<file path="src/rtl/kmeans_accumulator_k3_d4_if.sv">
// Sample/record bus of the k-means accumulator (3 centroids, 4 dimensions).
// master = sample producer and record consumer; slave = the accumulator.
interface kmeans_accumulator_k3_d4_if #(
    parameter int input_data_width = 16,
    parameter int acc_width        = 32,
    parameter int cnt_width        = 16
);
    logic                        in_valid;
    logic                        in_ready;
    logic                        in_last;
    logic [input_data_width-1:0] input_data0;
    logic [input_data_width-1:0] input_data1;
    logic [input_data_width-1:0] input_data2;
    logic [input_data_width-1:0] input_data3;
    logic [1:0]                  selected_centroid;
    logic                        out_valid;
    logic                        out_ready;
    logic [1:0]                  out_idx;
    logic [acc_width-1:0]        out_sum0;
    logic [acc_width-1:0]        out_sum1;
    logic [acc_width-1:0]        out_sum2;
    logic [acc_width-1:0]        out_sum3;
    logic [cnt_width-1:0]        out_count;
    logic                        out_last;
    logic                        overflow;

    modport master (
        output in_valid, in_last, input_data0, input_data1, input_data2, input_data3,
               selected_centroid, out_ready,
        input  in_ready, out_valid, out_idx, out_sum0, out_sum1, out_sum2, out_sum3,
               out_count, out_last, overflow
    );

    modport slave (
        input  in_valid, in_last, input_data0, input_data1, input_data2, input_data3,
               selected_centroid, out_ready,
        output in_ready, out_valid, out_idx, out_sum0, out_sum1, out_sum2, out_sum3,
               out_count, out_last, overflow
    );
endinterface

</file>
<file path="src/rtl/kmeans_accumulator_k3_d4.sv">
// Per-centroid sum/count accumulator for k-means (k=3, d=4), drained as 3 records per pass.
// Define KMEANS_ACC_SATURATE_EN to clamp sums/counts at all-ones instead of wrapping.
module kmeans_accumulator_k3_d4 #(
    parameter int input_data_width = 16,
    parameter int acc_width        = 32,
    parameter int cnt_width        = 16
) (
    input  logic clk,
    input  logic rst,
    kmeans_accumulator_k3_d4_if.slave bus
);
    typedef enum logic {ST_ACC = 1'b0, ST_DRAIN = 1'b1} state_t;

    state_t                      r_state;
    state_t                      w_state_next;
    logic [1:0]                  r_drain_idx;
    logic [1:0]                  w_drain_idx_next;
    logic                        w_in_ready;
    logic                        w_out_valid;
    logic                        w_accept;
    logic                        w_out_hs;
    logic                        w_clear;
    logic                        r_overflow;
    logic [2:0]                  w_ovf_hit;
    logic [input_data_width-1:0] w_data [4];
    logic [acc_width-1:0]        w_sum_q [3][4];
    logic [cnt_width-1:0]        w_cnt_q [3];
    logic [acc_width-1:0]        w_out_sum [4];
    logic [cnt_width-1:0]        w_out_count;

    assign w_data[0] = bus.input_data0;
    assign w_data[1] = bus.input_data1;
    assign w_data[2] = bus.input_data2;
    assign w_data[3] = bus.input_data3;

    assign w_accept = bus.in_valid & w_in_ready;
    assign w_out_hs = w_out_valid & bus.out_ready;
    assign w_clear  = w_out_hs & (r_drain_idx == 2'd2);

    always_ff @(posedge clk or posedge rst) begin
        if (rst) begin
            r_state     <= ST_ACC;
            r_drain_idx <= 2'd0;
        end else begin
            r_state     <= w_state_next;
            r_drain_idx <= w_drain_idx_next;
        end
    end

    always_comb begin
        w_state_next     = r_state;
        w_drain_idx_next = r_drain_idx;
        w_in_ready       = 1'b0;
        w_out_valid      = 1'b0;
        case (r_state)
            ST_ACC: begin
                w_in_ready = 1'b1;
                if (bus.in_valid && bus.in_last) begin
                    w_state_next     = ST_DRAIN;
                    w_drain_idx_next = 2'd0;
                end
            end
            ST_DRAIN: begin
                w_out_valid = 1'b1;
                if (bus.out_ready) begin
                    if (r_drain_idx == 2'd2) begin
                        w_state_next     = ST_ACC;
                        w_drain_idx_next = 2'd0;
                    end else begin
                        w_drain_idx_next = r_drain_idx + 2'd1;
                    end
                end
            end
            default: begin
                w_state_next     = ST_ACC;
                w_drain_idx_next = 2'd0;
            end
        endcase
    end

    // One accumulator slice per centroid; index 3 matches no slice and is dropped.
    generate
        for (genvar gi = 0; gi < 3; gi++) begin : g_cent
            logic                 w_hit;
            logic [3:0]           w_dim_carry;
            logic [cnt_width-1:0] r_cnt;
            logic [cnt_width:0]   w_cnt_ext;
            logic [cnt_width-1:0] w_cnt_new;

            assign w_hit     = w_accept && (bus.selected_centroid == 2'(gi));
            assign w_cnt_ext = {1'b0, r_cnt} + {{cnt_width{1'b0}}, 1'b1};
`ifdef KMEANS_ACC_SATURATE_EN
            assign w_cnt_new = w_cnt_ext[cnt_width] ? {cnt_width{1'b1}} : w_cnt_ext[cnt_width-1:0];
`else
            assign w_cnt_new = w_cnt_ext[cnt_width-1:0];
`endif

            always_ff @(posedge clk or posedge rst) begin
                if (rst) begin
                    r_cnt <= '0;
                end else if (w_clear) begin
                    r_cnt <= '0;
                end else if (w_hit) begin
                    r_cnt <= w_cnt_new;
                end
            end

            assign w_cnt_q[gi]   = r_cnt;
            assign w_ovf_hit[gi] = w_hit & ((|w_dim_carry) | w_cnt_ext[cnt_width]);

            for (genvar gj = 0; gj < 4; gj++) begin : g_dim
                logic [acc_width-1:0] r_sum;
                logic [acc_width:0]   w_sum_ext;
                logic [acc_width-1:0] w_sum_new;

                assign w_sum_ext = {1'b0, r_sum}
                                 + {{(acc_width + 1 - input_data_width){1'b0}}, w_data[gj]};
`ifdef KMEANS_ACC_SATURATE_EN
                assign w_sum_new = w_sum_ext[acc_width] ? {acc_width{1'b1}} : w_sum_ext[acc_width-1:0];
`else
                assign w_sum_new = w_sum_ext[acc_width-1:0];
`endif
                assign w_dim_carry[gj] = w_sum_ext[acc_width];

                always_ff @(posedge clk or posedge rst) begin
                    if (rst) begin
                        r_sum <= '0;
                    end else if (w_clear) begin
                        r_sum <= '0;
                    end else if (w_hit) begin
                        r_sum <= w_sum_new;
                    end
                end

                assign w_sum_q[gi][gj] = r_sum;
            end
        end
    endgenerate

    always_ff @(posedge clk or posedge rst) begin
        if (rst) begin
            r_overflow <= 1'b0;
        end else if (w_clear) begin
            r_overflow <= 1'b0;
        end else if (|w_ovf_hit) begin
            r_overflow <= 1'b1;
        end
    end

    // Record is a pure function of the drain index, so it holds while the consumer stalls.
    always_comb begin
        for (int j = 0; j < 4; j++) begin
            w_out_sum[j] = '0;
        end
        w_out_count = '0;
        case (r_drain_idx)
            2'd0: begin
                for (int j = 0; j < 4; j++) w_out_sum[j] = w_sum_q[0][j];
                w_out_count = w_cnt_q[0];
            end
            2'd1: begin
                for (int j = 0; j < 4; j++) w_out_sum[j] = w_sum_q[1][j];
                w_out_count = w_cnt_q[1];
            end
            2'd2: begin
                for (int j = 0; j < 4; j++) w_out_sum[j] = w_sum_q[2][j];
                w_out_count = w_cnt_q[2];
            end
            default: begin
                w_out_count = '0;
            end
        endcase
    end

    assign bus.in_ready  = w_in_ready;
    assign bus.out_valid = w_out_valid;
    assign bus.out_idx   = r_drain_idx;
    assign bus.out_sum0  = w_out_sum[0];
    assign bus.out_sum1  = w_out_sum[1];
    assign bus.out_sum2  = w_out_sum[2];
    assign bus.out_sum3  = w_out_sum[3];
    assign bus.out_count = w_out_count;
    assign bus.out_last  = w_out_valid & (r_drain_idx == 2'd2);
    assign bus.overflow  = r_overflow;
endmodule

</file>
<file path="src/flat_wrapper.sv">
// flat-port wrapper written by rule: the top's interface ports become plain ports
module kmeans_accumulator_k3_d4_flat 
#(
    parameter int input_data_width = 16,
    parameter int acc_width        = 32,
    parameter int cnt_width        = 16
)
  (clk, rst, bus_in_valid, bus_in_last, bus_input_data0, bus_input_data1, bus_input_data2, bus_input_data3, bus_selected_centroid, bus_out_ready, bus_in_ready, bus_out_valid, bus_out_idx, bus_out_sum0, bus_out_sum1, bus_out_sum2, bus_out_sum3, bus_out_count, bus_out_last, bus_overflow);
  kmeans_accumulator_k3_d4_if #(.input_data_width(input_data_width), .acc_width(acc_width), .cnt_width(cnt_width)) bus_i ();
  input  logic clk;
  input  logic rst;
  input wire logic [$bits(bus_i.in_valid)-1:0] bus_in_valid;
  input wire logic [$bits(bus_i.in_last)-1:0] bus_in_last;
  input wire logic [$bits(bus_i.input_data0)-1:0] bus_input_data0;
  input wire logic [$bits(bus_i.input_data1)-1:0] bus_input_data1;
  input wire logic [$bits(bus_i.input_data2)-1:0] bus_input_data2;
  input wire logic [$bits(bus_i.input_data3)-1:0] bus_input_data3;
  input wire logic [$bits(bus_i.selected_centroid)-1:0] bus_selected_centroid;
  input wire logic [$bits(bus_i.out_ready)-1:0] bus_out_ready;
  output wire logic [$bits(bus_i.in_ready)-1:0] bus_in_ready;
  output wire logic [$bits(bus_i.out_valid)-1:0] bus_out_valid;
  output wire logic [$bits(bus_i.out_idx)-1:0] bus_out_idx;
  output wire logic [$bits(bus_i.out_sum0)-1:0] bus_out_sum0;
  output wire logic [$bits(bus_i.out_sum1)-1:0] bus_out_sum1;
  output wire logic [$bits(bus_i.out_sum2)-1:0] bus_out_sum2;
  output wire logic [$bits(bus_i.out_sum3)-1:0] bus_out_sum3;
  output wire logic [$bits(bus_i.out_count)-1:0] bus_out_count;
  output wire logic [$bits(bus_i.out_last)-1:0] bus_out_last;
  output wire logic [$bits(bus_i.overflow)-1:0] bus_overflow;
  assign bus_i.in_valid = bus_in_valid;
  assign bus_i.in_last = bus_in_last;
  assign bus_i.input_data0 = bus_input_data0;
  assign bus_i.input_data1 = bus_input_data1;
  assign bus_i.input_data2 = bus_input_data2;
  assign bus_i.input_data3 = bus_input_data3;
  assign bus_i.selected_centroid = bus_selected_centroid;
  assign bus_i.out_ready = bus_out_ready;
  assign bus_in_ready = bus_i.in_ready;
  assign bus_out_valid = bus_i.out_valid;
  assign bus_out_idx = bus_i.out_idx;
  assign bus_out_sum0 = bus_i.out_sum0;
  assign bus_out_sum1 = bus_i.out_sum1;
  assign bus_out_sum2 = bus_i.out_sum2;
  assign bus_out_sum3 = bus_i.out_sum3;
  assign bus_out_count = bus_i.out_count;
  assign bus_out_last = bus_i.out_last;
  assign bus_overflow = bus_i.overflow;
  kmeans_accumulator_k3_d4 #(.input_data_width(input_data_width), .acc_width(acc_width), .cnt_width(cnt_width)) u_core (.clk(clk), .rst(rst), .bus(bus_i));
endmodule
</file>
<file path="config.mk">
export PLATFORM = asap7
export DESIGN_NAME = kmeans_accumulator_k3_d4_flat
export DESIGN_NICKNAME = d
export VERILOG_FILES = /design/src/rtl/kmeans_accumulator_k3_d4_if.sv /design/src/rtl/kmeans_accumulator_k3_d4.sv /design/src/flat_wrapper.sv
export SDC_FILE = /design/constraint.sdc
export NUM_CORES = 2
export LEC_CHECK = 0
export ABC_CLOCK_PERIOD_IN_PS = 1060
export BUFFER_PORTS_ARGS = -buffer_cell BUFx2_ASAP7_75t_R
export CORE_ASPECT_RATIO = 0.5
export CORE_MARGIN = 0.75
export CORE_UTILIZATION = 45
export CORNER = BC
export CTS_CLUSTER_DIAMETER = 40
export DETAILED_ROUTE_END_ITERATION = 6
export PLACE_DENSITY = 0.64
export SETUP_SLACK_MARGIN = 50.0
export SYNTH_ARGS = -nofsm -noshare
export SYNTH_HDL_FRONTEND = slang
export SYNTH_SLANG_ARGS = --single-unit
</file>
<file path="constraint.sdc">
# times in ps, capacitances in fF
create_clock -name clk -period 1060 [get_ports clk]
set_input_delay 106 -clock clk [delete_from_list [all_inputs] [get_ports clk]]
set_output_delay 106 -clock clk [all_outputs]
set_load 1 [all_outputs]
</file>
<file path="asap7_excerpts/config.mk">
# Excerpt of asap7/config.mk
# A value set with ?= is a default, which the design's own settings replace.
export DONT_USE_CELLS          = *x1p*_ASAP7* *xp*_ASAP7*
export DONT_USE_CELLS          += SDF* ICG*
export IO_PLACER_H             ?= M4
export IO_PLACER_V             ?= M5
export PLACE_DENSITY ?= 0.60
export MIN_ROUTING_LAYER       ?= M2
export MIN_CLK_ROUTING_LAYER   ?= M4
export MAX_ROUTING_LAYER       ?= M7
</file>
<file path="asap7_excerpts/tech.lef">
# Excerpt of asap7/lef/asap7_tech_1x_201209.lef
LAYER M2
  TYPE ROUTING ;
  DIRECTION HORIZONTAL ;
  WIDTH 0.018 ;
  PITCH 0.045 0.036 ;
END M2
LAYER M3
  TYPE ROUTING ;
  DIRECTION VERTICAL ;
  PITCH 0.036 ;
  WIDTH 0.018 ;
END M3
LAYER M4
  TYPE ROUTING ;
  DIRECTION HORIZONTAL ;
  PITCH 0.048 ;
  WIDTH 0.024 ;
END M4
LAYER M5
  TYPE ROUTING ;
  DIRECTION VERTICAL ;
  PITCH 0.048 ;
  WIDTH 0.024 ;
END M5
LAYER M6
  TYPE ROUTING ;
  DIRECTION HORIZONTAL ;
  PITCH 0.064 ;
  WIDTH 0.032 ;
END M6
LAYER M7
  TYPE ROUTING ;
  DIRECTION VERTICAL ;
  PITCH 0.064 ;
  WIDTH 0.032 ;
  TYPE ROUTING ;
  DIRECTION VERTICAL ;
END M7
# Excerpt of asap7/lef/asap7sc7p5t_28_R_1x_220121a.lef
SITE asap7sc7p5t
  CLASS CORE ;
  SIZE 0.054 BY 0.270 ;
END asap7sc7p5t
</file>
<file path="asap7_excerpts/setRC.tcl">
# Excerpt of asap7/setRC.tcl
# kohm/um and fF/um, for estimates until the routed wires are extracted.
set_layer_rc -layer M2 -resistance 4.62311E-02 -capacitance 1.84542E-01
set_layer_rc -layer M3 -resistance 3.63251E-02 -capacitance 1.53955E-01
set_layer_rc -layer M4 -resistance 2.03083E-02 -capacitance 1.89434E-01
set_layer_rc -layer M5 -resistance 1.93005E-02 -capacitance 1.71593E-01
set_layer_rc -layer M6 -resistance 1.18619E-02 -capacitance 1.76146E-01
set_layer_rc -layer M7 -resistance 1.25311E-02 -capacitance 1.47030E-01
set_wire_rc -signal -resistance 3.23151E-02 -capacitance 1.73323E-01
set_wire_rc -clock -resistance 5.13971E-02 -capacitance 1.44549E-01
</file>
<file path="asap7_excerpts/cells.lib">
/* An excerpt, not the whole library; the values are those that the flow read. Cells: for some kinds
   of gate, the type with the most total area after synthesis. Some cells of the worst setup path
   after layout are included. Some of that path's arcs have their delay table, in full. All files
   have the units and conditions of the first. Other cells, attributes and tables are omitted. */
/* asap7/lib/NLDM/asap7sc7p5t_AO_RVT_FF_nldm_211120.lib.gz */
library (asap7sc7p5t_AO_RVT_FF_nldm_211120) {
  delay_model : table_lookup;
  capacitive_load_unit (1,ff);
  leakage_power_unit : "1pW";
  time_unit : "1ps";
  voltage_unit : "1V";
  nom_temperature : 0;
  nom_voltage : 0.77;
  operating_conditions (PVT_0P77V_0C) {
    process : 1;
    temperature : 0;
    voltage : 0.77;
  }
  cell (AO21x1_ASAP7_75t_R) {
    area : 0.08748;
    leakage_power () {
      value : 82.0151;
    }
    pin (Y) {
      direction : output;
      function : "(A1 * A2) + (B)";
      max_capacitance : 46.08;
    }
    pin (A1) {
      direction : input;
      capacitance : 0.620008;
      rise_capacitance : 0.620008;
      fall_capacitance : 0.611597;
    }
    pin (A2) {
      direction : input;
      capacitance : 0.634173;
      rise_capacitance : 0.634173;
      fall_capacitance : 0.634001;
    }
    pin (B) {
      direction : input;
      capacitance : 0.634463;
      rise_capacitance : 0.626818;
      fall_capacitance : 0.634463;
    }
  }
}
/* asap7/lib/NLDM/asap7sc7p5t_SIMPLE_RVT_FF_nldm_211120.lib.gz */
library (asap7sc7p5t_SIMPLE_RVT_FF_nldm_250407) {
  lu_table_template (delay_template_7x7) {
    variable_1 : input_net_transition;
    variable_2 : total_output_net_capacitance;
  }
  cell (AND3x1_ASAP7_75t_R) {
    area : 0.08748;
    cell_leakage_power : 64.4823;
    leakage_power () {
      value : 64.4823;
    }
    pin (Y) {
      direction : output;
      function : "(A * B * C)";
      max_capacitance : 46.08;
      timing () {
        related_pin : "B";
        timing_sense : positive_unate;
        timing_type : combinational;
        cell_rise (delay_template_7x7) {
          index_1 ("5, 10, 20, 40, 80, 160, 320");
          index_2 ("0.72, 1.44, 2.88, 5.76, 11.52, 23.04, 46.08");
          values ( \
            "16.7725, 19.377, 23.8259, 31.8249, 47.072, 77.2787, 137.556", \
            "17.7186, 20.3156, 24.7689, 32.771, 48.0234, 78.2219, 138.515", \
            "19.5793, 22.1907, 26.653, 34.652, 49.9277, 80.1295, 140.418", \
            "22.2795, 24.9614, 29.5257, 37.6974, 53.023, 83.2383, 143.532", \
            "26.2325, 28.9676, 33.5729, 41.7565, 57.2065, 87.5833, 147.897", \
            "31.7725, 34.6854, 39.4779, 47.7063, 63.1082, 93.4879, 153.993", \
            "39.2848, 42.629, 47.7858, 56.3258, 71.9671, 102.407, 162.912" \
          );
        }
      }
    }
    pin (A) {
      direction : input;
      capacitance : 0.653322;
      rise_capacitance : 0.652422;
      fall_capacitance : 0.653322;
    }
    pin (B) {
      direction : input;
      capacitance : 0.612447;
      rise_capacitance : 0.612447;
      fall_capacitance : 0.601276;
    }
    pin (C) {
      direction : input;
      capacitance : 0.645417;
      rise_capacitance : 0.645417;
      fall_capacitance : 0.633478;
    }
  }
  cell (NAND2x2_ASAP7_75t_R) {
    area : 0.1458;
    pin (Y) {
      direction : output;
      function : "(!A) + (!B)";
      max_capacitance : 92.16;
      timing () {
        related_pin : "B";
        timing_sense : negative_unate;
        timing_type : combinational;
        cell_fall (delay_template_7x7) {
          index_1 ("5, 10, 20, 40, 80, 160, 320");
          index_2 ("1.44, 2.88, 5.76, 11.52, 23.04, 46.08, 92.16");
          values ( \
            "5.19586, 6.74077, 9.7204, 15.5943, 27.2733, 50.5912, 97.2108", \
            "6.33679, 8.18775, 11.2237, 17.1119, 28.8092, 52.1383, 98.758", \
            "7.66387, 10.1078, 13.9841, 20.1783, 31.9038, 55.2383, 101.869", \
            "9.16517, 12.4305, 17.5801, 25.558, 38.0818, 61.4642, 108.167", \
            "10.6479, 14.888, 21.7986, 32.4248, 48.6971, 73.8867, 120.57", \
            "11.4928, 17.1735, 26.2761, 40.5253, 62.1803, 94.8745, 145.462", \
            "10.3385, 17.9382, 30.049, 48.7805, 77.8976, 121.511, 187.362" \
          );
        }
      }
    }
    pin (A) {
      direction : input;
      capacitance : 2.09909;
      rise_capacitance : 2.09909;
      fall_capacitance : 2.03619;
    }
    pin (B) {
      direction : input;
      capacitance : 2.22176;
      rise_capacitance : 2.21795;
      fall_capacitance : 2.22176;
    }
  }
  cell (XNOR2x2_ASAP7_75t_R) {
    area : 0.16038;
    cell_leakage_power : 154.365;
    leakage_power () {
      value : 154.365;
    }
    pin (Y) {
      direction : output;
      function : "(A * B) + (!A * !B)";
      max_capacitance : 92.16;
    }
    pin (A) {
      direction : input;
      capacitance : 1.08224;
      rise_capacitance : 1.07583;
      fall_capacitance : 1.08224;
    }
    pin (B) {
      direction : input;
      capacitance : 1.01434;
      rise_capacitance : 1.01434;
      fall_capacitance : 0.918217;
    }
  }
}
/* asap7/lib/NLDM/asap7sc7p5t_SEQ_RVT_FF_nldm_220123.lib */
library (asap7sc7p5t_SEQ_RVT_FF_nldm_220123) {
  lu_table_template (delay_template_7x7) {
    variable_1 : input_net_transition;
    variable_2 : total_output_net_capacitance;
  }
  cell (DFFASRHQNx1_ASAP7_75t_R) {
    area : 0.37908;
    leakage_power () {
      value : 190.671;
    }
    pin (QN) {
      direction : output;
      function : "IQN";
      max_capacitance : 46.08;
      timing () {
        related_pin : "CLK";
        timing_sense : non_unate;
        timing_type : rising_edge;
        cell_fall (delay_template_7x7) {
          index_1 ("5, 10, 20, 40, 80, 160, 320");
          index_2 ("0.72, 1.44, 2.88, 5.76, 11.52, 23.04, 46.08");
          values ( \
            "36.5224, 40.4407, 46.7566, 56.3899, 71.9257, 99.6584, 153.253", \
            "38.0546, 41.9779, 48.2945, 57.9249, 73.4601, 101.169, 154.744", \
            "40.8568, 44.7739, 51.0991, 60.73, 76.2625, 103.966, 157.508", \
            "45.0069, 48.9207, 55.2367, 64.8754, 80.4174, 108.155, 161.747", \
            "50.5199, 54.4289, 60.7485, 70.3828, 85.9414, 113.695, 167.257", \
            "57.7569, 61.6462, 67.9493, 77.5765, 93.1119, 120.851, 174.49", \
            "66.8251, 70.6945, 76.9778, 86.5942, 102.135, 129.85, 183.41" \
          );
        }
      }
    }
    pin (CLK) {
      direction : input;
      capacitance : 0.503152;
      rise_capacitance : 0.503152;
      fall_capacitance : 0.502958;
    }
    pin (D) {
      direction : input;
      capacitance : 0.623429;
      rise_capacitance : 0.623429;
      fall_capacitance : 0.620511;
    }
    pin (RESETN) {
      direction : input;
      capacitance : 0.802909;
      rise_capacitance : 0.802909;
      fall_capacitance : 0.800303;
    }
    pin (SETN) {
      direction : input;
      capacitance : 1.16446;
      rise_capacitance : 1.16211;
      fall_capacitance : 1.16446;
    }
    ff (IQN,IQNN) {
      clear : "!SETN";
      clocked_on : "CLK";
      next_state : "!D";
      preset : "!RESETN";
    }
  }
}
</file>
; ---- Yosys cells after proc, flatten, opt, wreduce, memory -nomap -nowiden
; Cells that the tools add are included.
[op_classes]
addsub = 16
n_eq_ne = 6
n_mux = 44
n_bitwise = 11
n_reduce_logical = 15
[ops]
columns = operator, n
row1 = $mux 32, 24
row2 = $add 32x16->33, 12
row3 = $pmux 128 s3, 1
row4 = $mux 16, 6
row5 = $add 16x1->17 const B, 3
row6 = $pmux 16 s3, 1
row7 = $reduce_or 4->1, 3
row8 = $reduce_bool 2->1, 4
row9 = $and 1x1->1, 7
row10 = $mux 1, 7
row11 = $mux 2, 3
row12 = $eq 2x1->1 const B, 2
row13 = $eq 2x2->1 const B, 2
row14 = $logic_and 1x1->1, 4
row15 = $logic_not 2->1, 2
row16 = $pmux 2 s2, 1
row17 = $or 1x1->1, 3
row18 = $reduce_or 3->1, 1
row19 = $add 2x1->2 const B, 1
row20 = $ne 2x1->1 const B, 1
row21 = $ne 2x2->1 const B, 1
row22 = $pmux 1 s2, 1
row23 = $reduce_and 2->1, 1
row24 = $not 1->1, 1
[word_totals]
reg_bits = 436
in_bits = 71
out_inout_bits = 150
elab_cells = 110

; ---- Logic depth before layout (Yosys ltp)
[logic_depth]
depth_word = 7
ltp_mapped = 17
depth_no_buf = 15

; ---- Worst setup path before layout
; No wires, ideal clock.
[synth_timing]
path_type = input -> register
from = input port bus_input_data2[0]
to = register u_core.g_cent[0].g_dim[2].r_sum[27]
t_arrival_ps = 446.1
required_time_ps = 1045.4
setup_slack_ps = 599.3
stages = 17
n_path_buf = 3
cell_sequence = BUFx2 > AND2x2 > FAx1 > INVx1 > MAJx2 > AO221x1 > OA211x2 > MAJx2 > OAI21x1 > OR5x1 > AO21x1 > BUFx3 > OR2x2 > BUFx2 > OR4x1 > XOR2x2 > AND2x2
[synth_via]
elab_chain_len = 3
[synth_lines]
columns = element, line
row1 = "start, declared", flat_wrapper.sv:16  ; input wire logic [$bits(bus_i.input_data2)-1:0] bus_input_data2;
row2 = $add 32x16->33, kmeans_accumulator_k3_d4.sv:117  ; + {{(acc_width + 1 - input_data_width){1'b0}}, w_data[gj]};
row3 = $mux 32, kmeans_accumulator_k3_d4.sv:130  ; end else if (w_hit) begin
row4 = $mux 32, kmeans_accumulator_k3_d4.sv:128  ; end else if (w_clear) begin
row5 = "end signal, assigned", kmeans_accumulator_k3_d4.sv:131  ; r_sum <= w_sum_new;
row6 = "end, declared", kmeans_accumulator_k3_d4.sv:112  ; logic [acc_width-1:0] r_sum;
; Every way passes these cells. The select of a mux whose other input is x is not followed.
; A chain may end at the register's enable or synchronous reset.

; ---- Final worst setup path
[layout_timing]
from = register u_core.r_drain_idx[1] (netlist: u_core.bus.out_idx[1])
to = register u_core.g_cent[1].g_dim[3].r_sum[27]
[layout_via]
elab_chain_len = 3
[layout_lines]
columns = element, line
row1 = "start, declared", kmeans_accumulator_k3_d4.sv:16  ; logic [1:0] r_drain_idx;
row2 = "start signal, assigned", kmeans_accumulator_k3_d4.sv:46  ; r_drain_idx <= w_drain_idx_next;
row3 = $eq 2x2->1 (*), kmeans_accumulator_k3_d4.sv:38  ; assign w_clear = w_out_hs & (r_drain_idx == 2'd2);
row4 = $and 1x1->1 (*), kmeans_accumulator_k3_d4.sv:38
row5 = $mux 32 / $reduce_bool 2->1 (equally long branches), n/a
row6 = "end signal, assigned", kmeans_accumulator_k3_d4.sv:131
row7 = "end, declared", kmeans_accumulator_k3_d4.sv:112
; Mark *: on every way between the ends. The rest lies on a longest branch, timed or not.

; ---- The excerpt's cells in the synthesized netlist
[synth_cells_by_type]
columns = cell, n, area_um2
row1 = DFFASRHQNx1, 436, 165.279
row2 = XNOR2x2, 242, 38.812
row3 = AO21x1, 348, 30.443
row4 = AND3x1, 316, 27.644
row5 = types not in the excerpt (49), 2608, 254.552
row6 = all cells, 3950, 516.730

; ---- Slew, load and delay along the final worst setup path
; Extracted parasitics: loads include the wires, and delays are computed at the effective capacitance, not at the whole load.
[layout_launch]
path_type = register -> register
launch_clock_arrival_ps = 70.1
[layout_path_arcs]
columns = cell, pins, edges, input_wire_delay_ps, input_slew_ps, load_cap_fF, arc_delay_ps
row1 = DFFASRHQNx1, CLK -> QN, rise -> fall, 0.0, 14.9, 0.79, 39.8
row2 = BUFx3, A -> Y, fall -> fall, 0.1, 14.6, 33.39, 29.3
row3 = INVx3, A -> Y, fall -> rise, 4.3, 69.0, 83.09, 75.5
row4 = AND3x1, B -> Y, rise -> rise, 11.2, 196.6, 5.24, 47.9
row5 = NAND2x2, B -> Y, rise -> fall, 0.6, 38.3, 6.03, 16.0
row6 = BUFx3, A -> Y, fall -> fall, 3.3, 27.1, 42.63, 44.2
row7 = BUFx6f, A -> Y, fall -> fall, 19.5, 100.4, 83.92, 36.9
row8 = OA211x2, C -> Y, fall -> fall, 90.3, 289.0, 0.85, 88.1
[layout_capture]
t_arrival_ps = 577.4
required_time_ps = 1125.2
setup_slack_ps = 547.8

==> results.toml <==
[status]
status = "finished, final reports clean"

[power_and_ir_drop]
ir_drop_mv = 2.338
p_leak_nw = 321.2
powerDensity_nw_per_um2 = 7082

[worst_setup_path]
crit_start = "u_core.bus.out_idx[1]"
cp.depth = 7
worstPathArrival_ps = 577
crit_path_start_kind = "register"
reg2reg_depth = 7
path_buf_inv = 4
rr_startpoint = "u_core.bus.out_idx[1]"
timing.critical_path.fanout_max = 106
max_stage_delay_ps = 88
path_cells = "BUFx3, INVx3, AND3x1, NAND2x2, BUFx3, BUFx6f, OA211x2"
endpoint_kind = "register"
path_class = "register to register"
crit_path_frequent_cell = "BUFx3"
cp-endpoint = "u_core.g_cent[1].g_dim[3].r_sum[27]"
r2r_end = "u_core.g_cent[1].g_dim[3].r_sum[27]"
crit_required_ps = 1125
r2r_slack_ps = 548
cp_slowest_cell = "OA211x2"
critical_path.top_delay_family = "buffers and inverters"

[detailed_routing]
vias_per_cell = 8.398
firstDrtPassIters = 4
drt-total-wl_um = 12600
num_vias = 39040
ant_nets = 0
avgRoutedWirePerCell_um = 2.710
drc = 0
drt-initial-drc-count = 818

[floorplan]
core_um2 = 1138
die_x_um = 49.42
io_pins = 221
start_util_pct = 45.40
num_rows = 88
die-area_um2 = 1258
die_h_um = 25.46

[place]
gp_congestion = 0.5735
place_ws_ps = 546.7
dp_hpwl_um = 8834
portBuffers = 220

[sta]
setup_violations = 0
rsz0062_at_grt = "no"
fin_skew_ps = 11.11
fin_ws_ps = 547.8
tns_ps = 0
slew_headroom_pct = 3.251
hold_violations = 0
timing.final.crit_share_pct = 48.32
fmax_mhz = 1953
fin_crit_ps = 512.2
worst_pin_slew_ps = 309.6
slew_violations = 0

[clock_tree]
post_cts.repair.setup_buffers = 0
cts_sinks = 436
clk_latency_ps = 76
cts-buffers-inserted = 23
ctsHtreeMaxLevel = 1
cts-root-buf = "BUFx16f"
clk_pin_slew_ps = 17
hold_buffers = 0
tritoncts = "built"
cts-resized-gates = 0
cts_buffer_depth = 3

[yosys]
ys_seq_area_share_pct = 31.99
ys_top_cells_by_area = "DFFASRHQNx1 (32%), XNOR2x2 (7.5%), AO21x1 (5.9%)"
ys_seq_elements = 436
avgSynthCellArea_um2 = 0.1308
yosys.cell_types.count = 53
async_flop_share_pct = 100.0
synth-main-ff-cell = "DFFASRHQNx1"
synthesis.area_um2 = 516.7
netlist_instances = 3950
yosysWarningCount = 1
yosys.area.top_type_share_pct = 31.99
yosys.area.top_type = "DFFASRHQNx1"

[final_layout]
syn_to_final_growth_pct = 7.457
drive_gt1_share_pct = 31.73
mostFrequentLayoutCells = "DFFASRHQNx1 (436), TIEHIx1 (436), AO21x1 (345), INVx1 (335), AND3x1 (316)"
diodes = 0
final_nets = 4494
fillers = 6047

[global_routing]
grt_max_degree = 123
grt_pass1_wl_um = 18990
globalRouteTotalUtil_pct = 11.66
grt_pass1_vias = 34470
grt.overflow.total = 0

[hold_path]
min_path_cells = 1
hold_path.class = "register to register"
min-delay-start = "u_core.g_cent[1].g_dim[0].r_sum[1]"

[job]
cap_violations = 0
## area by class of cell
type	instances	area, um2	share of cell area [%]
Clock buffer	28	10.72	1.930
Clock inverter	14	2.027	0.3650
Multi-Input combinational cell	2918	317.3	57.15
Sequential cell	436	165.3	29.77
Tie cell	436	19.07	3.435
Timing Repair Buffer	246	18.72	3.371
Inverter	350	15.69	2.825
Tap cell	221	6.444	1.161
## worst min path at each step
stage / to
floorplan: u_core.g_cent[0].g_dim[3].r_sum[31]
global placement: u_core.g_cent[1].g_dim[0].r_sum[1]
detailed placement: u_core.g_cent[1].g_dim[2].r_sum[1]
CTS: u_core.g_cent[1].g_dim[0].r_sum[1]
global route: u_core.g_cent[1].g_dim[0].r_sum[1]
finish: u_core.g_cent[1].g_dim[0].r_sum[1]
## report_power, final
part / leakage (nW) / switching [W] / internal [W]
registers: 44.9 / 0.000249 / 0.000714
clock network: 12.3 / 0.000249 / 0.000316
logic: 264 / 0.00116 / 0.00125
total: 321 / 0.00166 / 0.00228
## layer usage
metal / routed length, um / GRT usage, % / vias up
M6: 0 / 0 / 0
M5: 332 / 1.780 / 0
M2: 4807 / 27.71 / 22580
M3: 6449 / 25.13 / 2116
M7: 0 / 0 / -
M4: 1011 / 1.828 / 285
M1: - / - / 14070
## state kept, by name, indices dropped and copies added (netlist names)
name                       cells
u_core.r_state                 1
u_core.bus.overflow            1
u_core.g_cent.g_dim.r_sum    384
u_core.g_cent.r_cnt           48
u_core.bus.out_idx             2
## synth_stat cells (3+ instances only)
library cell  instances
DFFASRHQNx1         436
AO21x1              348
INVx1               338
AND3x1              316
NAND2x1             310
AND2x2              280
XNOR2x2             242
OAI21x1             235
BUFx2               225
OR3x1               209
MAJx2               143
OA21x2              135
XOR2x2              135
OA211x2              75
OR4x1                65
NOR2x1               64
OR2x2                54
AO22x1               49
OR5x1                41
AO32x1               33
AO221x1              31
AOI21x1              27
AOI22x1              20
AND4x1               15
OAI22x1              14
FAx1                 12
AOI211x1              9
AOI221x1              9
INVx2                 9
BUFx3                 8
NOR3x1                8
BUFx6f                7
OA31x2                7
NAND3x1               6
OA222x2               5
AND5x1                4
AO211x2               4
BUFx5                 3
## logic make-up (layout without fill, tap and decap cells)
group	count (synthesis)	in the layout	share of synthesized area [%]
xor gates and xnor gates	378	378	11.73
DFF	436	436	31.99
buffers and inverters	595	638	6.634
and+or+nand+nor	1379	1379	24.08
AOI/OAI and AO/OA	1006	1006	21.45
adders and majority gates	155	155	4.105
other	1	436	0.008465
## stage by stage
stage | area (um2) | util, % | cells | hold slack (ps) | total power [W]
floorplan | 535.8 | - | 4385 | 39.82 | 0.002967
global placement | 542.5 | 47.67 | 4607 | 42.96 | 0.003347
detailed placement | 542.5 | 47.67 | 4607 | 43.35 | 0.003365
CTS | 555.3 | 48.79 | 4649 | 43.69 | 0.003929
global route | 555.3 | 48.79 | 4649 | 44.97 | 0.004066
finish | 555.3 | 48.79 | 4649 | 43.70 | 0.003933
Note: power is estimated with default switching activity, not from simulation.
